`config.mk`:
```
export PLATFORM = asap7
export DESIGN_NAME = pwm_multichannel
export DESIGN_NICKNAME = d
export VERILOG_FILES = /design/src/rtl/pwm_pkg.sv /design/src/rtl/pwm_prescaler.sv /design/src/rtl/pwm_multichannel.sv
export SDC_FILE = /design/constraint.sdc
export NUM_CORES = 1
export LEC_CHECK = 0
export ABC_CLOCK_PERIOD_IN_PS = 930
export BUFFER_PORTS_ARGS = -buffer_cell BUFx2_ASAP7_75t_R
export CAP_MARGIN = 40
export CORE_MARGIN = 1
export CORE_UTILIZATION = 55
export CORNER = WC
export CTS_CLUSTER_DIAMETER = 10
export DETAILED_ROUTE_END_ITERATION = 10
export PLACE_DENSITY = 0.75
export SLEW_MARGIN = 40
export SYNTH_ARGS = -nofsm -noshare
export SYNTH_HDL_FRONTEND = slang
export SYNTH_SLANG_ARGS = --single-unit
```
`constraint.sdc`:
```
# times in ps, capacitances in fF
create_clock -name clk -period 930 [get_ports clk]
set_clock_uncertainty 20 [all_clocks]
set_input_delay 46.5 -clock clk [delete_from_list [all_inputs] [get_ports clk]]
set_output_delay 46.5 -clock clk [all_outputs]
set_load 1 [all_outputs]
```
`src/rtl/pwm_pkg.sv`:
```
// Shared types and helpers for the multi-channel PWM generator.
//   pwm_mode_e : counting style (edge-aligned sawtooth or center-aligned triangle)
//   pwm_dir_e  : center-mode count direction
//   ADDR_PERIOD / ADDR_MODE : config-port addresses that follow the duty bank
package pwm_pkg;

  typedef enum logic {
    PWM_EDGE   = 1'b0,
    PWM_CENTER = 1'b1
  } pwm_mode_e;

  typedef enum logic {
    DIR_UP   = 1'b0,
    DIR_DOWN = 1'b1
  } pwm_dir_e;

  // Period register sits directly after the per-channel duty registers.
  function automatic int unsigned ADDR_PERIOD(input int unsigned channels);
    return channels;
  endfunction

  // Mode register sits directly after the period register.
  function automatic int unsigned ADDR_MODE(input int unsigned channels);
    return channels + 1;
  endfunction

endpackage

```
`src/rtl/pwm_prescaler.sv`:
```
// Clock prescaler: asserts tick once every 2^speed clocks while enabled.
//   clk    : clock, rising edge
//   rst    : synchronous active-high reset
//   enable : run; low holds the divider at 0 and suppresses tick
//   speed  : log2 of the division ratio
//   tick   : combinational one-clock strobe, high in the clock the divider
//            reaches its limit
module pwm_prescaler
  import pwm_pkg::*;
#(
  parameter int unsigned PRESCALE_W = 3
) (
  input  logic                  clk,
  input  logic                  rst,
  input  logic                  enable,
  input  logic [PRESCALE_W-1:0] speed,
  output logic                  tick
);

  // Wide enough to hold the largest limit 2^(2^PRESCALE_W - 1) - 1.
  localparam int unsigned CW = (1 << PRESCALE_W) - 1;
  localparam logic [CW-1:0] ONES = '1;

  logic [CW-1:0] pre_cnt_q;
  logic [CW-1:0] pre_cnt_d;
  logic [CW-1:0] limit_c;
  logic          at_limit_c;

  // Limit is 2^speed - 1; >= lets a lowered speed wrap immediately.
  always_comb begin
    limit_c    = ~(ONES << speed);
    at_limit_c = (pre_cnt_q >= limit_c);
    pre_cnt_d  = pre_cnt_q + CW'(1);
    if (!enable || at_limit_c) begin
      pre_cnt_d = '0;
    end
    tick = enable && at_limit_c;
  end

  always_ff @(posedge clk) begin
    if (rst) begin
      pre_cnt_q <= '0;
    end else begin
      pre_cnt_q <= pre_cnt_d;
    end
  end

endmodule

```
`src/rtl/pwm_multichannel.sv`:
```
// Multi-channel PWM generator with shared period, per-channel duty,
// prescaled edge- or center-aligned counter and shadowed config that is
// committed only at period boundaries.
//   clk, rst     : clock and synchronous active-high reset
//   enable       : run; low idles the counter and forces outputs low
//   speed        : prescaler select, counter ticks every 2^speed clocks
//   wr_en        : config write strobe
//   wr_addr      : 0..CHANNELS-1 duty, CHANNELS period, CHANNELS+1 mode
//   wr_data      : write data (mode uses bit 0)
//   pwm          : registered per-channel PWM outputs
//   period_start : one-clock pulse in the clock the counter restarts at 0
//   cnt_out      : current counter value
module pwm_multichannel
  import pwm_pkg::*;
#(
  parameter int unsigned WIDTH      = 8,
  parameter int unsigned CHANNELS   = 4,
  parameter int unsigned PRESCALE_W = 3
) (
  input  logic                           clk,
  input  logic                           rst,
  input  logic                           enable,
  input  logic [PRESCALE_W-1:0]          speed,
  input  logic                           wr_en,
  input  logic [$clog2(CHANNELS+2)-1:0]  wr_addr,
  input  logic [WIDTH-1:0]               wr_data,
  output logic [CHANNELS-1:0]            pwm,
  output logic                           period_start,
  output logic [WIDTH-1:0]               cnt_out
);

  localparam int unsigned AW     = $clog2(CHANNELS + 2);
  localparam int unsigned A_PER  = ADDR_PERIOD(CHANNELS);
  localparam int unsigned A_MODE = ADDR_MODE(CHANNELS);

  // Shadow bank (host-visible) and active bank (used by the counter).
  logic [CHANNELS-1:0][WIDTH-1:0] duty_sh_q, duty_sh_d;
  logic [CHANNELS-1:0][WIDTH-1:0] duty_act_q, duty_act_d;
  logic [WIDTH-1:0]               period_sh_q, period_sh_d;
  logic [WIDTH-1:0]               period_act_q, period_act_d;
  pwm_mode_e                      mode_sh_q, mode_sh_d;
  pwm_mode_e                      mode_act_q, mode_act_d;

  logic [WIDTH-1:0]    cnt_q, cnt_d;
  pwm_dir_e            dir_q, dir_d;
  logic [CHANNELS-1:0] pwm_q, pwm_d;
  logic                period_start_q, period_start_d;

  logic                tick;
  logic [WIDTH-1:0]    cnt_step_c;
  pwm_dir_e            dir_step_c;
  logic                boundary_c;

  pwm_prescaler #(
    .PRESCALE_W (PRESCALE_W)
  ) u_prescaler (
    .clk    (clk),
    .rst    (rst),
    .enable (enable),
    .speed  (speed),
    .tick   (tick)
  );

  // Counter value the next tick would produce under the active mode/period.
  always_comb begin
    cnt_step_c = cnt_q;
    dir_step_c = dir_q;
    if (mode_act_q == PWM_EDGE) begin
      dir_step_c = DIR_UP;
      cnt_step_c = (cnt_q >= period_act_q) ? '0 : cnt_q + WIDTH'(1);
    end else if (period_act_q == '0) begin
      dir_step_c = DIR_UP;
      cnt_step_c = '0;
    end else if (dir_q == DIR_UP) begin
      if (cnt_q >= period_act_q) begin
        cnt_step_c = period_act_q - WIDTH'(1);
        dir_step_c = DIR_DOWN;
      end else begin
        cnt_step_c = cnt_q + WIDTH'(1);
      end
    end else begin
      cnt_step_c = (cnt_q == '0) ? '0 : cnt_q - WIDTH'(1);
    end
  end

  // A boundary is exactly the tick that returns the counter to 0.
  assign boundary_c = tick && (cnt_step_c == '0);

  // Config writes, counter advance and shadow-to-active commit.
  always_comb begin
    duty_sh_d      = duty_sh_q;
    period_sh_d    = period_sh_q;
    mode_sh_d      = mode_sh_q;
    duty_act_d     = duty_act_q;
    period_act_d   = period_act_q;
    mode_act_d     = mode_act_q;
    cnt_d          = cnt_q;
    dir_d          = dir_q;
    period_start_d = 1'b0;

    if (wr_en) begin
      for (int unsigned i = 0; i < CHANNELS; i++) begin
        if (wr_addr == AW'(i)) begin
          duty_sh_d[i] = wr_data;
        end
      end
      if (wr_addr == AW'(A_PER)) begin
        period_sh_d = wr_data;
      end
      if (wr_addr == AW'(A_MODE)) begin
        mode_sh_d = pwm_mode_e'(wr_data[0]);
      end
    end

    // Commit reads the pre-write shadow, so a write landing in a boundary
    // clock waits for the following boundary.
    if (!enable) begin
      cnt_d        = '0;
      dir_d        = DIR_UP;
      duty_act_d   = duty_sh_q;
      period_act_d = period_sh_q;
      mode_act_d   = mode_sh_q;
    end else if (tick) begin
      cnt_d = cnt_step_c;
      dir_d = dir_step_c;
      if (boundary_c) begin
        duty_act_d     = duty_sh_q;
        period_act_d   = period_sh_q;
        mode_act_d     = mode_sh_q;
        dir_d          = DIR_UP;
        period_start_d = 1'b1;
      end
    end
  end

  // Per-channel comparators on the current counter value.
  for (genvar gi = 0; gi < CHANNELS; gi++) begin : g_cmp
    assign pwm_d[gi] = enable && (cnt_q < duty_act_q[gi]);
  end

  always_ff @(posedge clk) begin
    if (rst) begin
      duty_sh_q      <= '0;
      duty_act_q     <= '0;
      period_sh_q    <= '1;
      period_act_q   <= '1;
      mode_sh_q      <= PWM_EDGE;
      mode_act_q     <= PWM_EDGE;
      cnt_q          <= '0;
      dir_q          <= DIR_UP;
      pwm_q          <= '0;
      period_start_q <= 1'b0;
    end else begin
      duty_sh_q      <= duty_sh_d;
      duty_act_q     <= duty_act_d;
      period_sh_q    <= period_sh_d;
      period_act_q   <= period_act_d;
      mode_sh_q      <= mode_sh_d;
      mode_act_q     <= mode_act_d;
      cnt_q          <= cnt_d;
      dir_q          <= dir_d;
      pwm_q          <= pwm_d;
      period_start_q <= period_start_d;
    end
  end

  assign pwm          = pwm_q;
  assign period_start = period_start_q;
  assign cnt_out      = cnt_q;

endmodule

```
# After elaboration in Yosys (flattened, before gate mapping)
# Index checks and enable logic that the tools add are counted.
# word_totals
ff_bits,103
in_bits,18
output_inout_bits,13
elab_cells,81
# classes
addsub,4
n_lt_le_gt_ge,6
eq_ne,7
n_shift,1
muxes,21
bitwise_logic,3
reduce_logical,22
# op_table
operator,count
2-to-1 mux 32 bit,3
2-to-1 mux 8 bit,9
< comparator 8 bit,4
logical NOT 8 bit,3
subtractor 8 x 1 -> 8 bit (second input constant),2
AND reduction 2 bit,7
2-to-1 mux 1 bit,9
adder 8 x 1 -> 8 bit (second input constant),1
greater-or-equal comparator 8 bit,1
adder 7 x 1 -> 7 bit (second input constant),1
greater-or-equal comparator 7 bit,1
inverter 7 bit,1
<< shifter 7 x 3 -> 7 bit (first input constant),1
equality test 3 x 2 -> 1 bit (second input constant),2
equality test 3 bit (second input constant),2
logical AND 1 bit,6
inequality test 2 x 1 -> 1 bit (second input constant),2
OR reduction 2 bit,2
equality test 3 x 1 -> 1 bit (second input constant),1
logical NOT 3 bit,1
OR reduction 3 bit,1
inverter 1 bit,2
logical NOT 1 bit,1
logical OR 1 bit,1

# Longest topological paths before layout
# Gate-level depths: netlist (run 1).
# depth
word_depth,10
ltp_mapped,13

# Modules after synthesis
# Synthesis (run 1) repeated with hierarchy kept, for this count alone.
# unflattened
cells_unflattened,628
hier_area_um2,84.287
# by_module_without_submodules
module,n_inst,cells_per_inst,area_each_um2,seq_area_each_um2
pwm_multichannel,1,588,78.601,27.994
pwm_prescaler,1,40,5.686,2.041

# Worst setup path after synthesis (run 1)
# OpenSTA, ideal clock, no wires.
# synth_path
path_type,register to register
start,reg period_act_q[0]
end,"reg period_start_q, in the netlist period_start"
setup_ps,29.0
arrival_time_ps,663.5
t_required_ps,881.0
setup_slack_ps,217.5
stages_incl_launch_ff,13
path_buffers,3
period_less_slack_ps,712.5
cell_sequence,DFFHQNx1 -> AND4x1 -> AND4x1 -> AO21x1 -> BUFx3 -> NOR2x2 -> OA211x2 -> OR3x1 -> OR5x1 -> BUFx3 -> BUFx2 -> OR5x1 -> INVx1
# synth_between
elab_chain_cells,8
word_cells_on_any_way,11
cone_classes,add/sub: 1; order compare: 1; mux: 6; reduce/logical: 3
# synth_rtl
item,line_no,text
start: declaration,pwm_multichannel.sv:40,"logic [WIDTH-1:0] period_act_q, period_act_d;"
start signal: assignment,pwm_multichannel.sv:157,period_act_q <= period_act_d;
subtractor 8 x 1 -> 8 bit / greater-or-equal comparator 8 bit (equally long branches),"pwm_multichannel.sv:76, pwm_multichannel.sv:70, pwm_multichannel.sv:75",
2-to-1 mux 8 bit,pwm_multichannel.sv:75,if (cnt_q >= period_act_q) begin
2-to-1 mux 8 bit,pwm_multichannel.sv:74,end else if (dir_q == DIR_UP) begin
2-to-1 mux 8 bit,pwm_multichannel.sv:71,end else if (period_act_q == '0) begin
2-to-1 mux 8 bit *,pwm_multichannel.sv:68,if (mode_act_q == PWM_EDGE) begin
logical NOT 8 bit *,pwm_multichannel.sv:87,assign boundary_c = tick && (cnt_step_c == '0);
logical AND 1 bit *,pwm_multichannel.sv:87,
2-to-1 mux 1 bit *,pwm_multichannel.sv:126,if (boundary_c) begin
end signal: assignment,pwm_multichannel.sv:163,period_start_q <= period_start_d;
end: declaration,pwm_multichannel.sv:47,"logic period_start_q, period_start_d;"
# Every way passes the cells marked *; elsewhere a longest branch is shown, timed or not.
# A chain may end at the register's enable or synchronous reset.

# Worst setup path after layout (run 1)
# layout_path
start,"reg cnt_q[4], in the netlist cnt_out[4]"
end,reg duty_act_q[24] (netlist name)
# layout_between
elab_chain_cells,9
word_cells_on_any_way,14
cone_classes,add/sub: 2; order compare: 1; eq/ne: 1; mux: 6; reduce/logical: 4
# layout_rtl
item,line_no,text
start: declaration,pwm_multichannel.sv:44,"logic [WIDTH-1:0] cnt_q, cnt_d;"
start signal: assignment,pwm_multichannel.sv:160,cnt_q <= cnt_d;
"adder 8 x 1 -> 8 bit, or another cell as far along","pwm_multichannel.sv:70, pwm_multichannel.sv:79",
2-to-1 mux 8 bit (on tied branches),"pwm_multichannel.sv:75, pwm_multichannel.sv:82",
2-to-1 mux 8 bit,pwm_multichannel.sv:74,
2-to-1 mux 8 bit,pwm_multichannel.sv:71,
2-to-1 mux 8 bit *,pwm_multichannel.sv:68,
logical NOT 8 bit *,pwm_multichannel.sv:87,
logical AND 1 bit *,pwm_multichannel.sv:87,
inequality test 2 x 1 -> 1 bit (no source line) *,n/a,
AND reduction 2 bit (no source line) *,n/a,
end signal: assignment,pwm_multichannel.sv:155,duty_act_q <= duty_act_d;
end: declaration,pwm_multichannel.sv:38,"logic [CHANNELS-1:0][WIDTH-1:0] duty_act_q, duty_act_d;"
# Marks and branches as above.

==> flow_summary.ini, run 1 <==
[pwr]
static-leakage-power_uw = 1.03
power.share.sequential_pct = 54.7
switching_share_pct = 27.7
peakVddDrop_uv = 997
power_switching_uw = 56.4
totalPowerFinal_uw = 204
power.share.combinational_pct = 17.6
clkPwrFrac_pct = 27.8
power_density_nw_per_um2 = 2390
internal-power_uw = 147

[critical_path]
worst_setup_path_start_kind = flop
critical_path_required_ps = 981
rr_worst_depth = 10
timing.rr.start = cnt_out[4]
timing.critical_path.arrival_ps = 865
timing_worst_setup_path_type = reg -> reg
crit-reg2reg-capture = duty_act_q[24]
crit_path_max_fanout = 27
crit_path_end_kind = flop
regToRegSetupSlack_ps = 116

[min_path]
hold_path.startpoint = wr_data[6]
holdCritPathClass = in -> reg
hold-path-endpoint = duty_sh_q[22]
min_delay_path_depth = 3

[route]
routed_wl_um = 1500
m4_length_um = 110
drt.antenna.violating_nets = 0
drc_errors = 0
vias_per_cell = 7.86
m2_routed_wirelength_after_detailed_routing_um = 616
route.detailed.wl_per_inst_um = 2.14
uppermost_metal_layer_occupied_by_signal_nets = M5
number_of_drc_violations_after_detailed_routing_iteration_0 = 127
wl_m3_um = 757
detailedRoute.firstPassIterationCount = 3
detailroute.via_count = 5508

[logic_synthesis]
ys_top_cells_by_count = 103 x DFFHQNx1_ASAP7_75t_R, 83 x OA211x2_ASAP7_75t_R, 81 x BUFx2_ASAP7_75t_R, 74 x NAND2x1_ASAP7_75t_R
mapped_cells = 634
synth-seq-cells = 103
synth_cell_area_um2 = 83.6
synth_top_area_share_pct = 35.9
post_synth.cell_area_avg_um2 = 0.132
synth_top_area_cell = DFFHQNx1_ASAP7_75t_R
synth.most_common_cell = DFFHQNx1_ASAP7_75t_R
synth_cell_type_count = 35
yosys_most_used_dff = DFFHQNx1_ASAP7_75t_R
synth_warnings = 1
ys_async_sr_fraction_pct = 0
synth.yosys.seq_area_share_pct = 35.9
synthesis.nets = 652
synth_area_leaders = DFFHQNx1_ASAP7_75t_R 36%, OA211x2_ASAP7_75t_R 12%, NAND2x1_ASAP7_75t_R 7.7%, BUFx2_ASAP7_75t_R 7.1%, AOI211x1_ASAP7_75t_R 6.9%

[clocking]
post-cts-setup-buffer-count = 0
number_of_buffers_added_by_the_clock_tree_synthesis_step = 9
clkTransAtPathRegs_ps = 46
clock_path_buffers = 2
clock_tree.htree_level_count = 3
post_cts_resize_count = 0
root_buffer_selected_by_cts = BUFx4_ASAP7_75t_R
cts_tree = done
clock-sinks = 103
clock_latency_ps = 98
holdBufCountCts = 10

[grt]
grt_max_degree = 51
first_global_vias = 4907
overflow = 0
aggregate_global_route_resource_usage_pct = 8.98
grt_pass1_wl_um = 2450

[finish]
regArea_um2 = 30.0
share_of_post_route_cells_with_drive_strength_above_1_pct = 39.3
stdcell_area_um2 = 85.2
multiInputGateArea_um2 = 44.4
n_antenna_cell = 0
nFillCells = 730
layout-area-overhead-vs-synth_pct = 1.88
num-nets-final = 625

[outcome]
run_status = finished clean

[floorplan]
io-pin-count = 31
fp.dieW_um = 14.3
die_footprint_um2 = 205
core_area_um2 = 149
die_height_um = 14.3
initial_core_util_pct = 56.2
rows = 45

[sta]
final_period_minus_worst_setup_slack_ps = 814
timing.final.crit_share_pct = 87.5
achievable-frequency_ghz = 1.23
relSlewSlack_pct = 43.7
post_route_setup_tns_ps = 0
setup_ws_ps = 116
grt_setup_unrepaired = no
worst_slew_pin_slew_ps = 180
final-setup-viol-count = 0
slew_violations = 0
hold_fails_final_rpt = 0

[job]
cap_violations = 0

[place]
place_ws_ps = 137
post-dp-hpwl_um = 1060
io_buffer_count = 30
finalWeightedCongestion = 0.569
post_dp_cell_area_um2 = 82.3
cell usage in the layout, fill, tap and decap left out, types with 2 or more instances in the layout:
cell and count:
OR3x1_ASAP7_75t_R 22, OR4x1_ASAP7_75t_R 9, BUFx2_ASAP7_75t_R 44, MAJx2_ASAP7_75t_R 27, XOR2x2_ASAP7_75t_R 2, AND3x1_ASAP7_75t_R 25
AOI221x1_ASAP7_75t_R 2, BUFx4_ASAP7_75t_R 9, OR2x2_ASAP7_75t_R 17, XNOR2x2_ASAP7_75t_R 12, AO22x1_ASAP7_75t_R 3, XNOR2x1_ASAP7_75t_R 2
INVx3_ASAP7_75t_R 4, OA21x2_ASAP7_75t_R 8, BUFx3_ASAP7_75t_R 14, AOI211x1_ASAP7_75t_R 33, NOR2x1_ASAP7_75t_R 7, INVx1_ASAP7_75t_R 32
AO32x1_ASAP7_75t_R 3, OA22x2_ASAP7_75t_R 3, NAND2x1_ASAP7_75t_R 74, AO21x1_ASAP7_75t_R 25, OA211x2_ASAP7_75t_R 83, AOI21x1_ASAP7_75t_R 5
AND2x2_ASAP7_75t_R 8, DFFHQNx1_ASAP7_75t_R 103, AO221x1_ASAP7_75t_R 2, AND4x1_ASAP7_75t_R 13, OR5x1_ASAP7_75t_R 3, OAI21x1_ASAP7_75t_R 7
area by class of cell:
type | instances | area share, %
repair buffers | 58 | 5.20
flip-flops and latches | 103 | 35.2
well taps | 90 | 3.08
clock buffers | 11 | 1.45
inverters | 36 | 1.97
clock inverters | 4 | 0.958
multi-input cells | 399 | 52.1
kinds of logic after synthesis:
group | count (synthesis) | share of synthesized area (%)
flops | 103 | 35.9
xor+xnor | 16 | 3.10
compound gates | 175 | 26.2
simple gates | 181 | 19.6
buf+inv | 132 | 11.0
fa+ha+maj | 27 | 4.24
registers in the layout, summed over array words and instances (netlist names):
| name | cells |
|---|---|
| mode_act_q | 1 |
| mode_sh_q | 1 |
| pwm | 4 |
| duty_sh_q | 32 |
| cnt_out | 8 |
| dir_q | 1 |
| period_sh_q | 8 |
| u_prescaler.pre_cnt_q | 7 |
| period_start | 1 |
| period_act_q | 8 |
| duty_act_q | 32 |
power groups by stage:
stage	Sequential, uW	Clock [uW]	Combinational [uW]
after global placement	116	0	34.5
after floorplan	115	0	34.0
final	112	56.6	35.8
after global routing	112	60.0	37.6
after detailed placement	116	0	35.1
after CTS	111	57.1	35.8
through the flow:
stage | std cells | hold slack (ps) | utilization [%]
global placement | 665 | 68.7 | 54.7
finish | 701 | 7.07 | 57.2
floorplan | 634 | 58.7 | -
detailed placement | 675 | 69.3 | 55.3
CTS | 700 | 3.31 | 57.2
global route | 701 | 0.399 | 57.2
worst max-delay path: stages (launching register included):
cell	delay, ps
DFFHQNx1_ASAP7_75t_R	151
INVx3_ASAP7_75t_R	50
AO22x1_ASAP7_75t_R	60
AOI221x1_ASAP7_75t_R	60
OAI21x1_ASAP7_75t_R	59
AO221x1_ASAP7_75t_R	54
AO32x1_ASAP7_75t_R	54
OR5x1_ASAP7_75t_R	88
BUFx2_ASAP7_75t_R	79
OA211x2_ASAP7_75t_R	75
AOI211x1_ASAP7_75t_R	24
how the worst max path moves through the flow:
stage | to | from | slack (ps)
floorplan | period_start | period_act_q[0] | 218
global placement | duty_act_q[12] | cnt_out[4] | 143
detailed placement | duty_act_q[9] | cnt_out[4] | 137
CTS | duty_act_q[9] | cnt_out[4] | 123
global route | mode_act_q | cnt_out[4] | 88
finish | duty_act_q[24] | cnt_out[4] | 116
metal layers:
metal	GRT usage, %	up-vias
M6	0	0
M3	17.8	274
M4	2.40	23
M2	21.8	3051
M1	-	2160
M7	0	-
M5	1.49	0
No activity file was read; power rests on OpenSTA's default activity.
==> run 2: changes to the inputs <==
--- a/config.mk
+++ b/config.mk
@@ -5,6 +5,7 @@
 export SDC_FILE = /design/constraint.sdc
 export NUM_CORES = 1
 export LEC_CHECK = 0
+export ABC_AREA = 1
 export ABC_CLOCK_PERIOD_IN_PS = 930
 export BUFFER_PORTS_ARGS = -buffer_cell BUFx2_ASAP7_75t_R
 export CAP_MARGIN = 40
@@ -13,7 +14,7 @@
 export CORNER = WC
 export CTS_CLUSTER_DIAMETER = 10
 export DETAILED_ROUTE_END_ITERATION = 10
-export PLACE_DENSITY = 0.75
+export PLACE_DENSITY = 0.74
 export SLEW_MARGIN = 40
 export SYNTH_ARGS = -nofsm -noshare
 export SYNTH_HDL_FRONTEND = slang
==> flow_summary.ini, run 2 <==
[route]
routed_wl_um = 1820
number_of_drc_violations_after_detailed_routing_iteration_0 = 157
detailedRoute.firstPassIterationCount = 4
detailroute.via_count = 6471
vias_per_cell = 6.73
drc_errors = 0
drt.antenna.violating_nets = 0
route.detailed.wl_per_inst_um = 1.90

[sta]
slew_violations = 0
hold_fails_final_rpt = 0
setup_ws_ps = 72.3
final-setup-viol-count = 0
timing.final.crit_share_pct = 92.2
final_period_minus_worst_setup_slack_ps = 858
relSlewSlack_pct = 43.4
achievable-frequency_ghz = 1.17
worst_slew_pin_slew_ps = 181
post_route_setup_tns_ps = 0
grt_setup_unrepaired = no

[place]
post-dp-hpwl_um = 1440
placed_cells_incl_taps = 931
finalWeightedCongestion = 0.648
io_buffer_count = 30
place_ws_ps = 86.3

[logic_synthesis]
synth.yosys.seq_area_share_pct = 29.9
synth_top_area_share_pct = 29.9
synth_area_leaders = DFFHQNx1_ASAP7_75t_R 30%, NAND2x1_ASAP7_75t_R 10%, NOR2x1_ASAP7_75t_R 7.7%, OAI21x1_ASAP7_75t_R 7.4%, INVx1_ASAP7_75t_R 6.1%
ys_top_cells_by_count = 140 x INVx1_ASAP7_75t_R, 119 x NAND2x1_ASAP7_75t_R, 103 x DFFHQNx1_ASAP7_75t_R, 88 x NOR2x1_ASAP7_75t_R, 64 x OAI21x1_ASAP7_75t_R
yosys_most_used_dff = DFFHQNx1_ASAP7_75t_R
synthesis.nets = 876
synth-seq-cells = 103
synth_cell_area_um2 = 100
synth.most_common_cell = INVx1_ASAP7_75t_R
post_synth.cell_area_avg_um2 = 0.117
synth_warnings = 1
synth_cell_type_count = 34
mapped_cells = 858
synth_top_area_cell = DFFHQNx1_ASAP7_75t_R
ys_async_sr_fraction_pct = 0

[floorplan]
core_area_um2 = 178
fp.dieW_um = 15.5
io-pin-count = 31
die_footprint_um2 = 241
initial_core_util_pct = 56.5
rows = 49
die_height_um = 15.5

[clocking]
holdBufCountCts = 12
number_of_buffers_added_by_the_clock_tree_synthesis_step = 9
cts_tree = done
clock_latency_ps = 101
post_cts_resize_count = 0
post-cts-setup-buffer-count = 0
clock_path_buffers = 2
clock_tree.htree_level_count = 3
clock-sinks = 103
clkTransAtPathRegs_ps = 51
root_buffer_selected_by_cts = BUFx4_ASAP7_75t_R

[finish]
mostFrequentLayoutCells = 139 x INVx1_ASAP7_75t_R, 119 x NAND2x1_ASAP7_75t_R, 102 x DFFHQNx1_ASAP7_75t_R
largest_registers = duty_act_q x32, duty_sh_q x32
num-nets-final = 876
nFillCells = 927
multiInputGateArea_um2 = 56.6
regArea_um2 = 30.0
layout-area-overhead-vs-synth_pct = 4.01
mostFrequentLayoutCell = INVx1_ASAP7_75t_R
share_of_post_route_cells_with_drive_strength_above_1_pct = 25.1
layout.cells.non_filler = 961
n_antenna_cell = 0

[pwr]
power_density_nw_per_um2 = 2080
peakVddDrop_uv = 884
static-leakage-power_uw = 1.23

[critical_path]
crit_path_max_fanout = 35
timing.rr.start = cnt_out[4]
worst_setup_path_start_kind = flop
critical_path_required_ps = 987
timing_worst_setup_path_type = reg -> reg
timing.critical_path.arrival_ps = 915
rr_worst_depth = 19
crit-reg2reg-capture = duty_act_q[23]
regToRegSetupSlack_ps = 72
crit_path_end_kind = flop
endpoint = duty_act_q[23]
startpoint_of_the_worst_setup_timing_path = cnt_out[4]

[min_path]
holdCritPathClass = in -> reg

[job]
cap_violations = 0

[grt]
first_global_vias = 6251
grt_max_degree = 48
overflow = 0
aggregate_global_route_resource_usage_pct = 9.52
grt_pass1_wl_um = 3000

[outcome]
run_status = finished clean
[run 2: cell count changes after synthesis, sizes merged, moves of 14 or more]
cell,delta
INV,+111
NOR2,+103
OAI21,+57
OA211,-47
NAND2,+46
AOI21,+41
AOI211,-33
MAJ,-24
OR2,-16
BUF,-14
[run 2: stage by stage]
step                hold slack [ps]  total power [uW]  utilization [%]  area, um^2
floorplan                      63.9               157                -         100
global placement               74.1               160             55.8        99.3
detailed placement             75.4               161             56.8         101
CTS                            10.1               219             58.6         104
global route                   8.35               224             58.7         104
finish                         14.5               218             58.7         104
[run 2: worst min path at each step]
stage	from	endpoint	slack, ps	depth (start not counted)
3_5_place_dp	duty_act_q[7]	pwm[0]	75	1
5_1_grt	wr_data[7]	period_sh_q[7]	8	4
6_report	wr_addr[1]	mode_sh_q	14	4
3_3_place_gp	duty_act_q[7]	pwm[0]	74	1
4_1_cts	wr_addr[1]	mode_sh_q	10	4
2_1_floorplan	duty_act_q[7]	pwm[0]	64	1
[run 2: area by class of cell]
| type | instances | area share (%) |
|---|---|---|
| well taps | 98 | 2.73 |
| repair buffers | 71 | 5.69 |
| multi-input cells | 526 | 54.2 |
| clock inverters | 7 | 1.42 |
| clock buffers | 9 | 0.879 |
| flip-flops and latches | 103 | 28.8 |
| inverters | 147 | 6.31 |
[run 2: cells by family after synthesis]
group                      Yosys count  share of synthesized area, %
and+or+nand+nor                    302                          29.3
adders and majority gates            3                         0.392
xor gates and xnor gates            19                          3.03
buffers and inverters              229                          13.7
DFF                                103                          29.9
AOI/OAI and AO/OA                  202                          23.7
[run 2: routing by layer]
layer	GRT usage, %	up-vias	routed length (um)
M5	1.80	0	28
M7	0	-	0
M6	0	0	0
M2	22.1	3513	733
M3	20.1	263	942
M1	-	2670	-
M4	1.92	25	120
[run 2: critical path, stage by stage (launching register included)]
cell and delay (ps):
DFFHQNx1_ASAP7_75t_R 146, INVx1_ASAP7_75t_R 46, NAND2x1_ASAP7_75t_R 22, AOI21x1_ASAP7_75t_R 30, INVx1_ASAP7_75t_R 22, OAI21x1_ASAP7_75t_R 44
AOI21x1_ASAP7_75t_R 44, BUFx3_ASAP7_75t_R 45, BUFx3_ASAP7_75t_R 35, BUFx3_ASAP7_75t_R 38, NAND2x1_ASAP7_75t_R 31, NOR2x1_ASAP7_75t_R 29
INVx1_ASAP7_75t_R 26, OAI21x1_ASAP7_75t_R 30, NOR2x1_ASAP7_75t_R 23, NAND2x1_ASAP7_75t_R 17, OAI21x1_ASAP7_75t_R 19, BUFx5_ASAP7_75t_R 73
NOR2x1_ASAP7_75t_R 50, NOR2x2_ASAP7_75t_R 20
[run 2: power by group]
part	switching [uW]	internal, uW
clock network	41.0	19.1
registers	3.54	108
logic	26.8	18.2
==> run 3: changes to the inputs <==
--- a/config.mk
+++ b/config.mk
@@ -14,8 +14,11 @@
 export CORNER = WC
 export CTS_CLUSTER_DIAMETER = 10
 export DETAILED_ROUTE_END_ITERATION = 10
+export GPL_ROUTABILITY_DRIVEN = 0
 export PLACE_DENSITY = 0.74
 export SLEW_MARGIN = 40
 export SYNTH_ARGS = -nofsm -noshare
 export SYNTH_HDL_FRONTEND = slang
+export SYNTH_HIERARCHICAL = 1
+export SYNTH_MINIMUM_KEEP_SIZE = 0
 export SYNTH_SLANG_ARGS = --single-unit
==> flow_summary.ini, run 3 <==
[clocking]
root_buffer_selected_by_cts = BUFx4_ASAP7_75t_R
cts_tree = done
post_cts_resize_count = 0
number_of_buffers_added_by_the_clock_tree_synthesis_step = 9
clkTransAtPathRegs_ps = 46
holdBufCountCts = 9
clock-sinks = 103
clock_tree.htree_level_count = 3
clock_path_buffers = 2
post-cts-setup-buffer-count = 0
clock_latency_ps = 97

[logic_synthesis]
synth_area_leaders = DFFHQNx1_ASAP7_75t_R 31%, NAND2x1_ASAP7_75t_R 7.9%, OAI21x1_ASAP7_75t_R 7.6%, INVx1_ASAP7_75t_R 5.3%, NOR2x2_ASAP7_75t_R 4.9%
synth_warnings = 33
synth_cell_area_um2 = 98.3
synth_cell_type_count = 39
post_synth_and_or_nand_nor_area_fraction_pct = 28.8
synthesis.nets = 809
yosys_most_used_dff = DFFHQNx1_ASAP7_75t_R
post_synth.cell_area_avg_um2 = 0.124
synth_top_area_share_pct = 30.5
post_synthesis_xor_xnor_area_fraction_pct = 3.91
ys_async_sr_fraction_pct = 0
synth-seq-cells = 103
mapped_cells = 791
compound_gate_portion_of_the_synthesized_area_pct = 22.3
synth.most_common_cell = INVx1_ASAP7_75t_R
synth.yosys.seq_area_share_pct = 30.5
synth_top_area_cell = DFFHQNx1_ASAP7_75t_R
synth-adder-area-share_pct = 0.534
synth_comb_area_leader = simple AND/OR/NAND/NOR gates
ys_top_cells_by_count = 119 x INVx1_ASAP7_75t_R, 103 x DFFHQNx1_ASAP7_75t_R, 89 x NAND2x1_ASAP7_75t_R, 64 x OAI21x1_ASAP7_75t_R, 55 x BUFx2_ASAP7_75t_R

[sta]
slew_violations = 0
post_route_setup_tns_ps = 0
final-setup-viol-count = 0
achievable-frequency_ghz = 1.22
worst_slew_pin_slew_ps = 188
timing.final.crit_share_pct = 87.9
final_period_minus_worst_setup_slack_ps = 817
hold_fails_final_rpt = 0
relSlewSlack_pct = 41.3
grt_setup_unrepaired = no
hold_slack_ps = 9.98
setup_ws_ps = 113

[route]
routed_wl_um = 1630
detailedRoute.firstPassIterationCount = 4
m2_routed_wirelength_after_detailed_routing_um = 701
drt.antenna.violating_nets = 0
m4_length_um = 102
route.detailed.wl_per_inst_um = 1.84
number_of_drc_violations_after_detailed_routing_iteration_0 = 144
drc_errors = 0
wl_m3_um = 792
vias_per_cell = 6.71
detailroute.via_count = 5940

[critical_path]
critical_path_required_ps = 985
worst_setup_path_start_kind = flop
timing.critical_path.arrival_ps = 872
regToRegSetupSlack_ps = 113
rr_worst_depth = 14
crit_path_end_kind = flop
timing_worst_setup_path_type = reg -> reg
crit_path_max_fanout = 53

[outcome]
run_status = finished clean

[finish]
stdcell_area_um2 = 100
largest_registers = duty_act_q x32, duty_sh_q x32
layout.cells.non_filler = 885
n_antenna_cell = 0
mostFrequentLayoutCells = 118 x INVx1_ASAP7_75t_R, 103 x DFFHQNx1_ASAP7_75t_R, 89 x NAND2x1_ASAP7_75t_R
mostFrequentLayoutCell = INVx1_ASAP7_75t_R
nFillCells = 906
layout-area-overhead-vs-synth_pct = 2.00
num-nets-final = 801
share_of_post_route_cells_with_drive_strength_above_1_pct = 33.0

[grt]
aggregate_global_route_resource_usage_pct = 8.77
grt_max_degree = 54
grt_pass1_wl_um = 2650
first_global_vias = 5461
overflow = 0

[pwr]
power_density_nw_per_um2 = 2110
peakVddDrop_uv = 729
static-leakage-power_uw = 1.20

[floorplan]
die_height_um = 15.4
rows = 49
die_footprint_um2 = 236
fp.dieW_um = 15.4
core_area_um2 = 176
io-pin-count = 31
initial_core_util_pct = 55.7

[place]
placed_cells_incl_taps = 857
post-dp-hpwl_um = 1260
post_dp_cell_area_um2 = 96.9
place_ws_ps = 138
io_buffer_count = 30

[min_path]
holdCritPathClass = in -> reg
min_delay_path_depth = 3

[job]
cap_violations = 0
run 3: cells by family after synthesis:
family          Yosys count
compound gates          186
xor+xnor                 24
flops                   103
buf+inv                 207
fa+ha+maj                 4
simple gates            267
run 3: worst max-delay path: stages (launching register included):
cell	delay (ps)
DFFHQNx1_ASAP7_75t_R	163
INVx5_ASAP7_75t_R	58
NOR2x1_ASAP7_75t_R	30
AOI21x1_ASAP7_75t_R	27
AOI21x1_ASAP7_75t_R	53
OAI21x1_ASAP7_75t_R	75
NOR2x1_ASAP7_75t_R	43
NAND2x1_ASAP7_75t_R	28
NAND2x2_ASAP7_75t_R	27
NOR2x1_ASAP7_75t_R	21
NAND2x1_ASAP7_75t_R	26
OAI21x1_ASAP7_75t_R	30
BUFx5_ASAP7_75t_R	85
AND2x2_ASAP7_75t_R	64
NOR2x2_ASAP7_75t_R	16
run 3: cell type report:
class                           count  area, um^2  share of cell area [%]
Inverter                          131        6.08                    6.06
Timing Repair Buffer               57        4.64                    4.62
Clock inverter                      2       0.452                   0.451
Clock buffer                       13        1.60                    1.60
Sequential cell                   103        30.0                    29.9
Tap cell                           98        2.86                    2.85
Multi-Input combinational cell    481        54.6                    54.5
run 3: power breakdown:
part           switching (uW)  internal, uW
Combinational            21.5          16.5
Sequential               3.47           108
Clock                    34.4          26.5
run 3: per-layer routing:
layer / part of all wire [%] / track usage [%]
M7: 0 / 0
M6: 0 / 0
M5: 1.9 / 2.09
M4: 6.3 / 1.96
M3: 49 / 17.3
M2: 43 / 21.2
run 3: final timing paths:
kind | from | endpoint
worst max-delay path | cnt_out[7] | duty_act_q[12]
worst min-delay path | wr_addr[0] | mode_sh_q
worst max register to register | cnt_out[7] | duty_act_q[12]
worst min register to register | duty_act_q[7] | pwm[0]
run 3: through the flow:
step	power [uW]	util (%)
final	211	56.8
after detailed placement	154	54.9
after global placement	153	54.6
after floorplan	152	-
after global routing	217	56.8
after CTS	212	56.5
